`config.mk`:
```
export PLATFORM = asap7
export DESIGN_NAME = alu
export DESIGN_NICKNAME = d
export VERILOG_FILES = /design/src/rtl/alu.sv
export SDC_FILE = /design/constraint.sdc
export NUM_CORES = 1
export LEC_CHECK = 0
export BUFFER_PORTS_ARGS = -buffer_cell BUFx2_ASAP7_75t_R
export CAP_MARGIN = 20
export CORE_ASPECT_RATIO = 0.9
export CORE_MARGIN = 1
export CORE_UTILIZATION = 40
export CORNER = BC
export DETAILED_ROUTE_END_ITERATION = 8
export PLACE_DENSITY_LB_ADDON = 0.3
export REMOVE_ABC_BUFFERS = 1
export SYNTH_ARGS = -nofsm -noshare
export SYNTH_HDL_FRONTEND = slang
export SYNTH_SLANG_ARGS = --single-unit
```
`constraint.sdc`:
```
# times in ps, capacitances in fF
create_clock -name clk -period 660 [get_ports clk]
set_input_delay 33 -clock clk [delete_from_list [all_inputs] [get_ports clk]]
set_output_delay 33 -clock clk [all_outputs]
set_load 2 [all_outputs]
```
`src/rtl/alu.sv`:
```
// alu: single-cycle registered 8-bit arithmetic/logic unit.
// Two unsigned 8-bit operands and a 3-bit operation select are sampled on
// every rising clock edge; the 16-bit result is held in an output register.
// The result width holds a full 8x8 product and sign-extended differences.
module alu (
  input  logic        clk,
  input  logic        rst,
  input  logic [7:0]  Ain,
  input  logic [7:0]  Bin,
  input  logic [2:0]  mode,
  output logic [15:0] result
);

  // Operation encoding; all eight values are defined operations.
  typedef enum logic [2:0] {
    MODE_ADD = 3'd0,
    MODE_SUB = 3'd1,
    MODE_MUL = 3'd2,
    MODE_AND = 3'd3,
    MODE_OR  = 3'd4,
    MODE_XOR = 3'd5,
    MODE_SHL = 3'd6,
    MODE_CAT = 3'd7
  } alu_mode_e;

  alu_mode_e   w_mode;
  logic [15:0] w_a_ext;
  logic [15:0] w_b_ext;
  logic [2:0]  w_shamt;
  logic [15:0] w_next_result;
  logic [15:0] r_result;

  // Operands are zero-extended so every arithmetic op is done at 16 bits:
  // ADD carries into bit 8, SUB wraps to a sign-extended two's complement
  // value, and MUL keeps the full product.
  assign w_mode  = alu_mode_e'(mode);
  assign w_a_ext = {8'h00, Ain};
  assign w_b_ext = {8'h00, Bin};
  // Only the low three bits of Bin select the shift distance (0-7).
  assign w_shamt = Bin[2:0];

  // Next-result selection: a pure function of the current inputs.
  always_comb begin
    // NOTE: assigning a default before the case keeps this block free of
    // inferred latches even if a branch is later edited to skip the output.
    w_next_result = 16'h0000;
    case (w_mode)
      MODE_ADD: w_next_result = w_a_ext + w_b_ext;
      MODE_SUB: w_next_result = w_a_ext - w_b_ext;
      MODE_MUL: w_next_result = w_a_ext * w_b_ext;
      MODE_AND: w_next_result = w_a_ext & w_b_ext;
      MODE_OR:  w_next_result = w_a_ext | w_b_ext;
      MODE_XOR: w_next_result = w_a_ext ^ w_b_ext;
      MODE_SHL: w_next_result = w_a_ext << w_shamt;
      MODE_CAT: w_next_result = {Ain, Bin};
      default:  w_next_result = 16'h0000;
    endcase
  end

  // Result register: synchronous reset wins over the in-flight operation.
  always_ff @(posedge clk) begin
    // NOTE: non-blocking assignment so every register samples pre-edge values
    // regardless of the order in which always blocks are evaluated.
    if (rst) begin
      r_result <= 16'h0000;
    end else begin
      r_result <= w_next_result;
    end
  end

  assign result = r_result;

endmodule

```
==> reports/results.tsv, run 1 <==
stage	metric	value	unit
run_status	status	finished, final reports clean	
logic_synthesis	unique cell type count in the Yosys netlist	33	
logic_synthesis	largest family of logic cells by synthesized area	simple AND/OR/NAND/NOR gates	
cells_and_area	n_diodes	0	
routing	DRT M2 WL	472	µm
logic_synthesis	most frequent cell after synthesis	INVx1	
global_route	gr usage total	7.744	%
timing	Final Hold Vio Count	0	
logic_synthesis	ys async rst share	0	%
pwr	pwr/cell area	6981	mW/mm²
logic_synthesis	post-synthesis sequential area ratio	8.401	%
clock_tree	CTS max path bufs	2	
clock_tree	Root Buffer	BUFx4	
global_route	gr ovfl total	0	
pwr	Cell Int Power	231.4	µW
critical_path	Crit Path Class	in -> reg	
cells_and_area	# nets final	574	
routing	Vias/cell	7.085	
timing	crit path time final	447.2	ps
logic_synthesis	Syn Std Cell Area	55.54	µm²
pwr	sequential power share	10.9	%
placed_design	number of port buffers	36	
clock_tree	PostCTS Resize Cnt	0	
cells_and_area	share of post-route cells with drive strength above 1	42.91	%
logic_synthesis	Post-Syn Instances	499	
critical_path	Worst Path Arrival	481	ps
global_route	first-pass GRT wire length	1.952	mm
critical_path	CP endpoint kind	register	
pwr	Psw	176.8	µW
critical_path	worst-path fanout max	14	
clock_tree	CTS Hold Bufs	0	
logic_synthesis	simple-gate area share of the yosys netlist	25.15	%
pwr	Clk network pwr share	5.1	%
clock_tree	CTS buffer count	3	
floorplanning	Initial Utilization	40.57	%
floorplanning	Die X	14.42	µm
floorplanning	core footprint	136.9	µm²
timing	# setup viols final	0	
placed_design	hpwl dp	985.5	µm
timing	RSZ-0062 raised after global routing	false	
logic_synthesis	Synth top cells by count	88 x INVx1, 69 x AND2x2, 43 x FAx1	
global_route	vias in the first global route	3840	
timing	slew at the pin closest to its max-slew limit	144.7	ps
critical_path	Bufs and invs on worst path	4	
logic_synthesis	synth warn	1	
logic_synthesis	Avg Cell Area, Syn	0.1113	µm²
global_route	largest net degree at the start of global routing	28	
cells_and_area	Layout area overhead	5.304	%
placed_design	RePlAce Congestion	0.5801	
critical_path	Startpoint Class	input port	
routing	WL/cell	2.080	µm
routing	M3 wire length	595	µm
timing	relative slew slack	54.79	%
run	max-cap violations	0	
cells_and_area	final core utilization	42.72	%
clock_tree	clk slew on worst S/H paths	13	ps
floorplanning	Die ar.	190.0	µm²
timing	setup tns final	0	ps
timing	fin. max-slew vios	0	
critical_path	CP peak stage delay	63	ps
cells_and_area	Finished Cell Area	58.48	µm²
routing	Detail Route M4 WL	143	µm
logic_synthesis	share of the synthesized area in the top cell type	15.80	%
logic_synthesis	adder-cell share of the synthesized area	18.88	%
pwr	P_leak	0.04206	µW
floorplanning	I/O pins	37	
pwr	Gate power share	83.9	%
floorplanning	die span in y	13.18	µm
routing	Post-Route WL	1.227	mm
clock_tree	number of sinks on the clock net	16	
logic_synthesis	Compound-Gate Fraction of Synth Area	20.58	%
clock_tree	CTS H-tree lvls	1	
clock_tree	post-CTS setup buffers	0	
critical_path	Largest delay share family, worst path	simple AND/OR/NAND/NOR gates	
timing	f_max	2.236	GHz
min_path	min-delay worst type	in -> reg	
routing	Remaining DRCs	0	
critical_path	CP Cell Sequence	BUFx2, AND2x2, XNOR2x2, XNOR2x2, FAx1, INVx1, FAx1, INVx1, FAx1, XOR2x2, AND2x2, INVx1, OR4x1, AND3x1, AO21x1, AND4x1, OR4x1, OA21x2	
critical_path	critical path data required time	693	ps
logic_synthesis	post-synthesis xor/xnor area fraction	15.78	%
pwr	Sw Ratio	43.32	%
routing	1st-pass router iterations	4	
logic_synthesis	area leader, netlist	FAx1	
pwr	maximum VDD drop	1.613	mV
logic_synthesis	Area contributors post-synth	FAx1 16%, AND2x2 11%, XNOR2x2 9.8%	
logic_synthesis	FF+latch count, synth	16	
critical_path	slowest CP cell	FAx1	
logic_synthesis	Top FF cell, synth	DFFHQNx1	
timing	period utilisation layout	67.75	%
cells_and_area	max FFs per register	16	
floorplanning	row cnt	41	
routing	initial DRC count	130	
routing	Final ANT Viol Nets	0	
clock_tree	CTS tree	built	
placed_design	placed instance area	58.17	µm²
routing	detailed-route via count	4180	
==> power by group through the flow <==
stage / sequential (µW) / clock, µW / combinational (µW)
after floorplan: 45.8 / 0 / 299
after global placement: 45.8 / 0 / 341
after detailed placement: 45.9 / 0 / 342
after CTS: 44.7 / 21.4 / 342
after global routing: 44.8 / 22.0 / 357
final: 44.7 / 20.9 / 343
==> worst paths after layout <==
| kind | from | end | cells past startpoint |
|---|---|---|---|
| worst min-delay path | rst | result[2] | 2 |
| worst max-delay path | Ain[5] | result[13] | 18 |
==> cells by family (layout without fill, tap and decap cells) <==
group           count (synthesis)  after routing
compound gates                100            100
xor+xnor                       54             54
fa+ha+maj                      56             56
buf+inv                       118            127
flops                          16             16
simple gates                  155            155
==> cell type report <==
| cell class | instances | area (µm²) |
|---|---|---|
| fillers | 759 | 78.41 |
| repair buffers | 36 | 2.624 |
| well taps | 82 | 2.391 |
| inverters | 88 | 3.849 |
| clock buffers | 3 | 0.3062 |
| multi-input cells | 365 | 44.64 |
| flip-flops and latches | 16 | 4.666 |
==> cells in the final DEF (no fill, tap or decap) <==
master / count
AND2x4: 2
FAx1: 43
NAND2x1: 22
BUFx4: 3
AOI22x1: 1
XOR2x1: 1
DFFHQNx1: 16
XOR2x2: 13
NOR3x1: 1
AND2x2: 69
MAJx2: 13
AO221x1: 19
OA33x2: 1
AND4x1: 3
XNOR2x2: 34
AND3x1: 15
OR5x1: 2
AO21x1: 24
OA211x2: 17
OR3x1: 11
INVx1: 88
XNOR2x1: 6
NOR2x1: 15
OR2x2: 11
OR4x1: 3
AOI21x1: 5
BUFx2: 36
AO32x1: 10
OAI21x1: 4
OA21x2: 16
NAND3x1: 1
OA22x2: 3
==> stage by stage <==
| stage | hold slack [ps] | cells | power, µW | setup slack, ps |
|---|---|---|---|---|
| after CTS | 6.501 | 590 | 408.3 | 216.5 |
| after floorplan | 29.35 | 469 | 345.0 | 233.8 |
| after detailed placement | 46.26 | 587 | 387.7 | 176.1 |
| final | 6.913 | 590 | 408.3 | 212.8 |
| after global routing | 6.939 | 590 | 423.5 | 199.6 |
| after global placement | 46.02 | 587 | 386.4 | 181.2 |
==> per-layer routing <==
metal	part of all wire [%]	GRT usage (%)	vias up
M4	12	1.387	23
M3	48	15.44	295
M5	1.3	0.9255	0
M1	-	-	1544
M7	0	0	-
M6	0	0	0
M2	38	19.73	2318
Note: power is estimated with default switching activity, not from simulation.
==> inputs of run 2 (changes only) <==
==> constraint.sdc (replaced) <==
# times in ps, capacitances in fF
create_clock -name clk -period 465 [get_ports clk]
set_input_delay 23.25 -clock clk [delete_from_list [all_inputs] [get_ports clk]]
set_output_delay 23.25 -clock clk [all_outputs]
set_load 2 [all_outputs]
==> reports/results.tsv, run 2 (synthesis gave the netlist of run 1 again) <==
stage	metric	value	unit	change
cells_and_area	area of the multi-input gates	44.64	µm²	unchanged
timing	f_max	2.435	GHz	
clock_tree	Root Buffer	BUFx4		
timing	setup tns final	0	ps	unchanged
clock_tree	PostCTS Resize Cnt	0		unchanged
cells_and_area	share of post-route cells with drive strength above 1	45.08	%	+2.2 points
cells_and_area	n_diodes	0		unchanged
clock_tree	CTS Hold Bufs	1		+1
min_path	min-delay worst type	in -> reg		
cells_and_area	Storage cell area	4.666	µm²	unchanged
placed_design	RePlAce Congestion	0.5813		+0.21%
critical_path	worst-path fanout max	8		-6
critical_path	Crit Path Class	in -> reg		
pwr	sequential power share	10.6	%	-0.3 points
routing	WL/cell	2.054	µm	-1.2%
floorplanning	row cnt	41		unchanged
placed_design	number of port buffers	36		unchanged
pwr	P_leak	0.04337	µW	+3.1%
cells_and_area	Layout area overhead	8.480	%	
routing	Vias/cell	7.039		-0.64%
pwr	Gate power share	83.1	%	-0.8 points
cells_and_area	# nets final	593		+3.3%
pwr	Sw Ratio	42.85	%	-0.46 points
critical_path	critical path data required time	501	ps	-193 ps
timing	RSZ-0062 raised after global routing	false		
floorplanning	Die X	14.42	µm	unchanged
min_path	min-delay src	rst		
routing	initial DRC count	111		-15%
floorplanning	core footprint	136.9	µm²	unchanged
pwr	Clk network pwr share	6.3	%	+1.2 points
clock_tree	CTS tree	built		
floorplanning	Initial Utilization	40.57	%	unchanged
placed_design	hpwl dp	1.051	mm	+6.7%
floorplanning	die span in y	13.18	µm	unchanged
cells_and_area	max FFs per register	16		unchanged
timing	crit path time final	410.6	ps	
global_route	vias in the first global route	4050		+5.5%
run_status	status	finished, final reports clean		
global_route	gr ovfl total	0		unchanged
timing	relative slew slack	55.10	%	+0.31 points
timing	Final Hold Vio Count	0		unchanged
timing	slew at the pin closest to its max-slew limit	143.7	ps	-0.9893 ps
clock_tree	clk slew on worst S/H paths	14	ps	about the same
routing	Post-Route WL	1.253	mm	+2.1%
routing	Final ANT Viol Nets	0		unchanged
clock_tree	number of sinks on the clock net	16		unchanged
clock_tree	CTS max path bufs	2		unchanged
routing	Remaining DRCs	0		unchanged
routing	detailed-route via count	4294		+2.7%
critical_path	Worst Path Arrival	446	ps	-34 ps
global_route	M3 Use GR	17.25	%	+1.8 points
critical_path	slowest CP cell	FAx1		
min_path	Hold Path Cell Cnt	3		+1
critical_path	CP endpoint kind	register		
pwr	Psw	255.2	µW	+44%
cells_and_area	most common cell after layout, fill and taps aside	INVx1		
cells_and_area	most frequent cells in the layout	88 x INVx1, 69 x AND2x2, 43 x FAx1, 37 x BUFx2, 34 x XNOR2x2		
min_path	hold endpoint	result[2]		
global_route	first-pass GRT wire length	1.998	mm	+2.4%
global_route	M4 GRT Util	1.511	%	+0.12 points
critical_path	CP Cell Sequence	BUFx2, AND2x2, XNOR2x2, XNOR2x2, FAx1, INVx1, FAx1, INVx1, FAx1, XOR2x2, AND2x2, INVx1, OR4x1, AND3x1, AO21x1, AND4x1, OR4x1, OA21x2		
timing	period utilisation layout	88.30	%	
pwr	Cell Int Power	340.3	µW	+47%
run	max-cap violations	0		unchanged
timing	# setup viols final	0		unchanged
timing	fin. max-slew vios	0		unchanged
global_route	gr usage total	8.013	%	+0.27 points
floorplanning	Die ar.	190.0	µm²	unchanged
critical_path	Startpoint Class	input port		
floorplanning	I/O pins	37		unchanged
global_route	busiest grt layer	M2		
clock_tree	CTS H-tree lvls	1		unchanged
pwr	pwr/cell area	9886	mW/mm²	+42%
pwr	maximum VDD drop	1.885	mV	+17%
clock_tree	post-CTS setup buffers	0		unchanged
routing	1st-pass router iterations	4		unchanged
cells_and_area	Layout fillers	736		-3.0%
global_route	largest net degree at the start of global routing	21		-25%
global_route	M2 Use GR	18.58	%	-1.1 points
clock_tree	CTS buffer count	3		unchanged
pwr	PnR Total Power	595.6	µW	+46%
critical_path	CP peak stage delay	57	ps	-6 ps
==> run 2: per-layer routing <==
layer	up-vias	share of wire (%)	wire (µm)
M1	1579	-	-
M2	2387	35	441
M3	302	51	638
M4	26	12	148
M5	0	1.9	24
M6	0	0	0
M7	-	0	0
==> run 2: worst max-delay path: cells and delay by family <==
kind / cells / cell delay [ps]
xor gates and xnor gates: 3 / 83
AOI/OAI and AO/OA: 2 / 42
buffers and inverters: 4 / 55
adders and majority gates: 3 / 116
and+or+nand+nor: 6 / 122
==> run 2: stage by stage <==
stage | hold WS (ps) | worst slack [ps] | instances | util (%) | cell area, µm²
after floorplan | 19.60 | 48.56 | 469 | - | 53.16
after global placement | 35.98 | 18.53 | 605 | 43.65 | 59.75
after detailed placement | 35.74 | 11.17 | 605 | 43.65 | 59.75
after CTS | 6.602 | 54.19 | 610 | 44.01 | 60.24
after global routing | 6.355 | 34.18 | 610 | 44.01 | 60.24
final | 6.654 | 54.39 | 610 | 44.01 | 60.24
==> run 2: layout make-up <==
type | instances | share of cell area, %
flip-flops and latches | 16 | 7.744
well taps | 82 | 3.969
inverters | 88 | 6.389
clock buffers | 4 | 0.7018
multi-input cells | 365 | 74.10
repair buffers | 55 | 7.091
==> run 2: power by group through the flow <==
| stage | Clock [µW] | Combinational, µW | Sequential (µW) |
|---|---|---|---|
| finish | 37.4 | 495 | 63.3 |
| global route | 39.6 | 515 | 63.6 |
| CTS | 38.0 | 496 | 63.4 |
| detailed placement | 0 | 495 | 65.1 |
| global placement | 0 | 492 | 65.1 |
| floorplan | 0 | 425 | 64.9 |
==> run 2: worst max path at each step <==
stage,slack (ps),to,start,depth (start not counted)
3_5_place_dp,11,result[13],Bin[2],18
2_1_floorplan,49,result[13],Ain[3],17
4_1_cts,54,result[13],Bin[2],18
5_1_grt,34,result[13],Ain[0],18
6_report,54,result[13],Bin[2],18
3_3_place_gp,19,result[13],Ain[0],18
==> inputs of run 3 (changes only) <==
==> constraint.sdc (replaced) <==
# times in ps, capacitances in fF
create_clock -name clk -period 465 [get_ports clk]
set_input_delay 46.5 -clock clk [delete_from_list [all_inputs] [get_ports clk]]
set_output_delay 46.5 -clock clk [all_outputs]
set_load 2 [all_outputs]
==> reports/results.tsv, run 3 (synthesis gave the netlist of run 1 again) <==
stage	metric	value	unit	change
timing	slew at the pin closest to its max-slew limit	85.89	ps	-57.78 ps
routing	Remaining DRCs	0		unchanged
global_route	M3 Use GR	17.38	%	+0.13 points
cells_and_area	Finished Cell Area	61.22	µm²	+1.6%
global_route	first-pass GRT wire length	2.025	mm	+1.4%
placed_design	number of port buffers	36		unchanged
timing	RSZ-0062 raised after global routing	false		
timing	f_max	2.327	GHz	-4.4%
timing	relative slew slack	73.16	%	+18 points
clock_tree	post-CTS setup buffers	0		unchanged
clock_tree	CTS Hold Bufs	0		-1
cells_and_area	most common cell after layout, fill and taps aside	INVx1		
timing	fin. max-slew vios	0		unchanged
routing	Vias/cell	6.945		-1.3%
floorplanning	core footprint	136.9	µm²	unchanged
clock_tree	CTS buffer count	3		unchanged
critical_path	Crit Path Class	in -> reg		
routing	1st-pass router iterations	4		unchanged
timing	period utilisation layout	92.41	%	+4.1 points
critical_path	crit path from	Bin[6]		
routing	initial DRC count	93		-16%
clock_tree	CTS H-tree lvls	1		unchanged
clock_tree	Root Buffer	BUFx4		
critical_path	worst setup path endpoint	result[13]		
global_route	largest net degree at the start of global routing	19		-9.5%
placed_design	hpwl dp	1.072	mm	+1.9%
critical_path	critical path data required time	500	ps	about the same
global_route	busiest grt layer	M2		
clock_tree	clk slew on worst S/H paths	14	ps	about the same
critical_path	Startpoint Class	input port		
cells_and_area	# nets final	602		+1.5%
placed_design	placed instance area	60.80	µm²	+1.8%
clock_tree	number of sinks on the clock net	16		unchanged
pwr	P_leak	0.04422	µW	+2.0%
cells_and_area	most frequent cells in the layout	88 x INVx1, 69 x AND2x2, 43 x FAx1, 36 x BUFx2, 34 x XNOR2x2		
run	max-cap violations	0		unchanged
routing	Post-Route WL	1.257	mm	+0.32%
timing	# setup viols final	0		unchanged
floorplanning	die span in y	13.18	µm	unchanged
pwr	PnR Total Power	609.0	µW	+2.3%
floorplanning	I/O pins	37		unchanged
critical_path	worst-path fanout max	10		+2
floorplanning	Die X	14.42	µm	unchanged
timing	Final Hold Vio Count	0		unchanged
cells_and_area	Layout area overhead	10.24	%	
timing	crit path time final	429.7	ps	+19.10 ps
critical_path	Worst Path Arrival	465	ps	+19 ps
critical_path	CP endpoint kind	register		
global_route	gr ovfl total	0		unchanged
global_route	M2 Use GR	19.29	%	+0.71 points
floorplanning	Initial Utilization	40.57	%	unchanged
min_path	min-delay worst type	in -> reg		
global_route	M4 GRT Util	1.760	%	+0.25 points
cells_and_area	share of post-route cells with drive strength above 1	46.00	%	+0.92 points
pwr	pwr/cell area	9948	mW/mm²	+0.62%
cells_and_area	final core utilization	44.72	%	+0.71 points
cells_and_area	n_diodes	0		unchanged
floorplanning	row cnt	41		unchanged
clock_tree	CTS max path bufs	2		unchanged
global_route	vias in the first global route	4005		-1.1%
placed_design	RePlAce Congestion	0.5773		-0.69%
clock_tree	PostCTS Resize Cnt	0		unchanged
clock_tree	CTS tree	built		
cells_and_area	max FFs per register	16		unchanged
routing	WL/cell	2.031	µm	-1.1%
floorplanning	Die ar.	190.0	µm²	unchanged
run_status	status	finished, final reports clean		
pwr	maximum VDD drop	2.157	mV	+14%
global_route	gr usage total	8.123	%	+0.11 points
routing	detailed-route via count	4299		+0.12%
timing	Fin Hold WS	19.23	ps	+12.58 ps
routing	Final ANT Viol Nets	0		unchanged
## run 3: cell types whose count changed in the layout (fill, tap and decap cells not counted)
cell    delta
BUFx6f     +3
BUFx3      +7
BUFx2      -1
## run 3: per-layer routing
layer  wire length (µm)  share of wire (%)  vias up
M5                   18                1.4        0
M7                    0                  0        -
M1                    -                  -     1601
M3                  636                 51      338
M2                  442                 35     2326
M6                    0                  0        0
M4                  159                 13       34
## run 3: worst max-delay path, stage by stage
cell	delay, ps
BUFx2	14
BUFx3	22
AND2x2	21
FAx1	31
INVx1	15
FAx1	30
INVx1	14
FAx1	43
INVx1	12
FAx1	68
OA211x2	45
AO21x1	16
AO21x1	26
AND4x1	18
OR4x1	24
OA21x2	17
## run 3: layout make-up
class	instances	area [µm²]
repair buffers	64	5.249
flip-flops and latches	16	4.666
fillers	740	75.67
well taps	82	2.391
clock buffers	4	0.4228
inverters	88	3.849
multi-input cells	365	44.64
## run 3: through the flow
step                setup TNS [ps]  worst slack, ps  cells
floorplan                        0            25.31    469
global placement           -0.6714          -0.6714    615
detailed placement          -14.59           -8.127    615
CTS                              0            34.72    619
global route                     0            16.04    619
finish                           0            35.29    619
## run 3: worst min-delay path by stage
stage / from / endpoint / slack (ps) / cells after the start
detailed placement: rst / result[2] / 59 / 2
floorplan: rst / result[2] / 43 / 1
finish: rst / result[2] / 19 / 2
CTS: rst / result[2] / 19 / 2
global route: rst / result[2] / 19 / 2
global placement: rst / result[2] / 59 / 2
## run 3: where the power goes
part	switching, µW	internal (µW)
Sequential	1.62	61.7
Clock	16.4	20.6
Combinational	240	269
Total	258	351
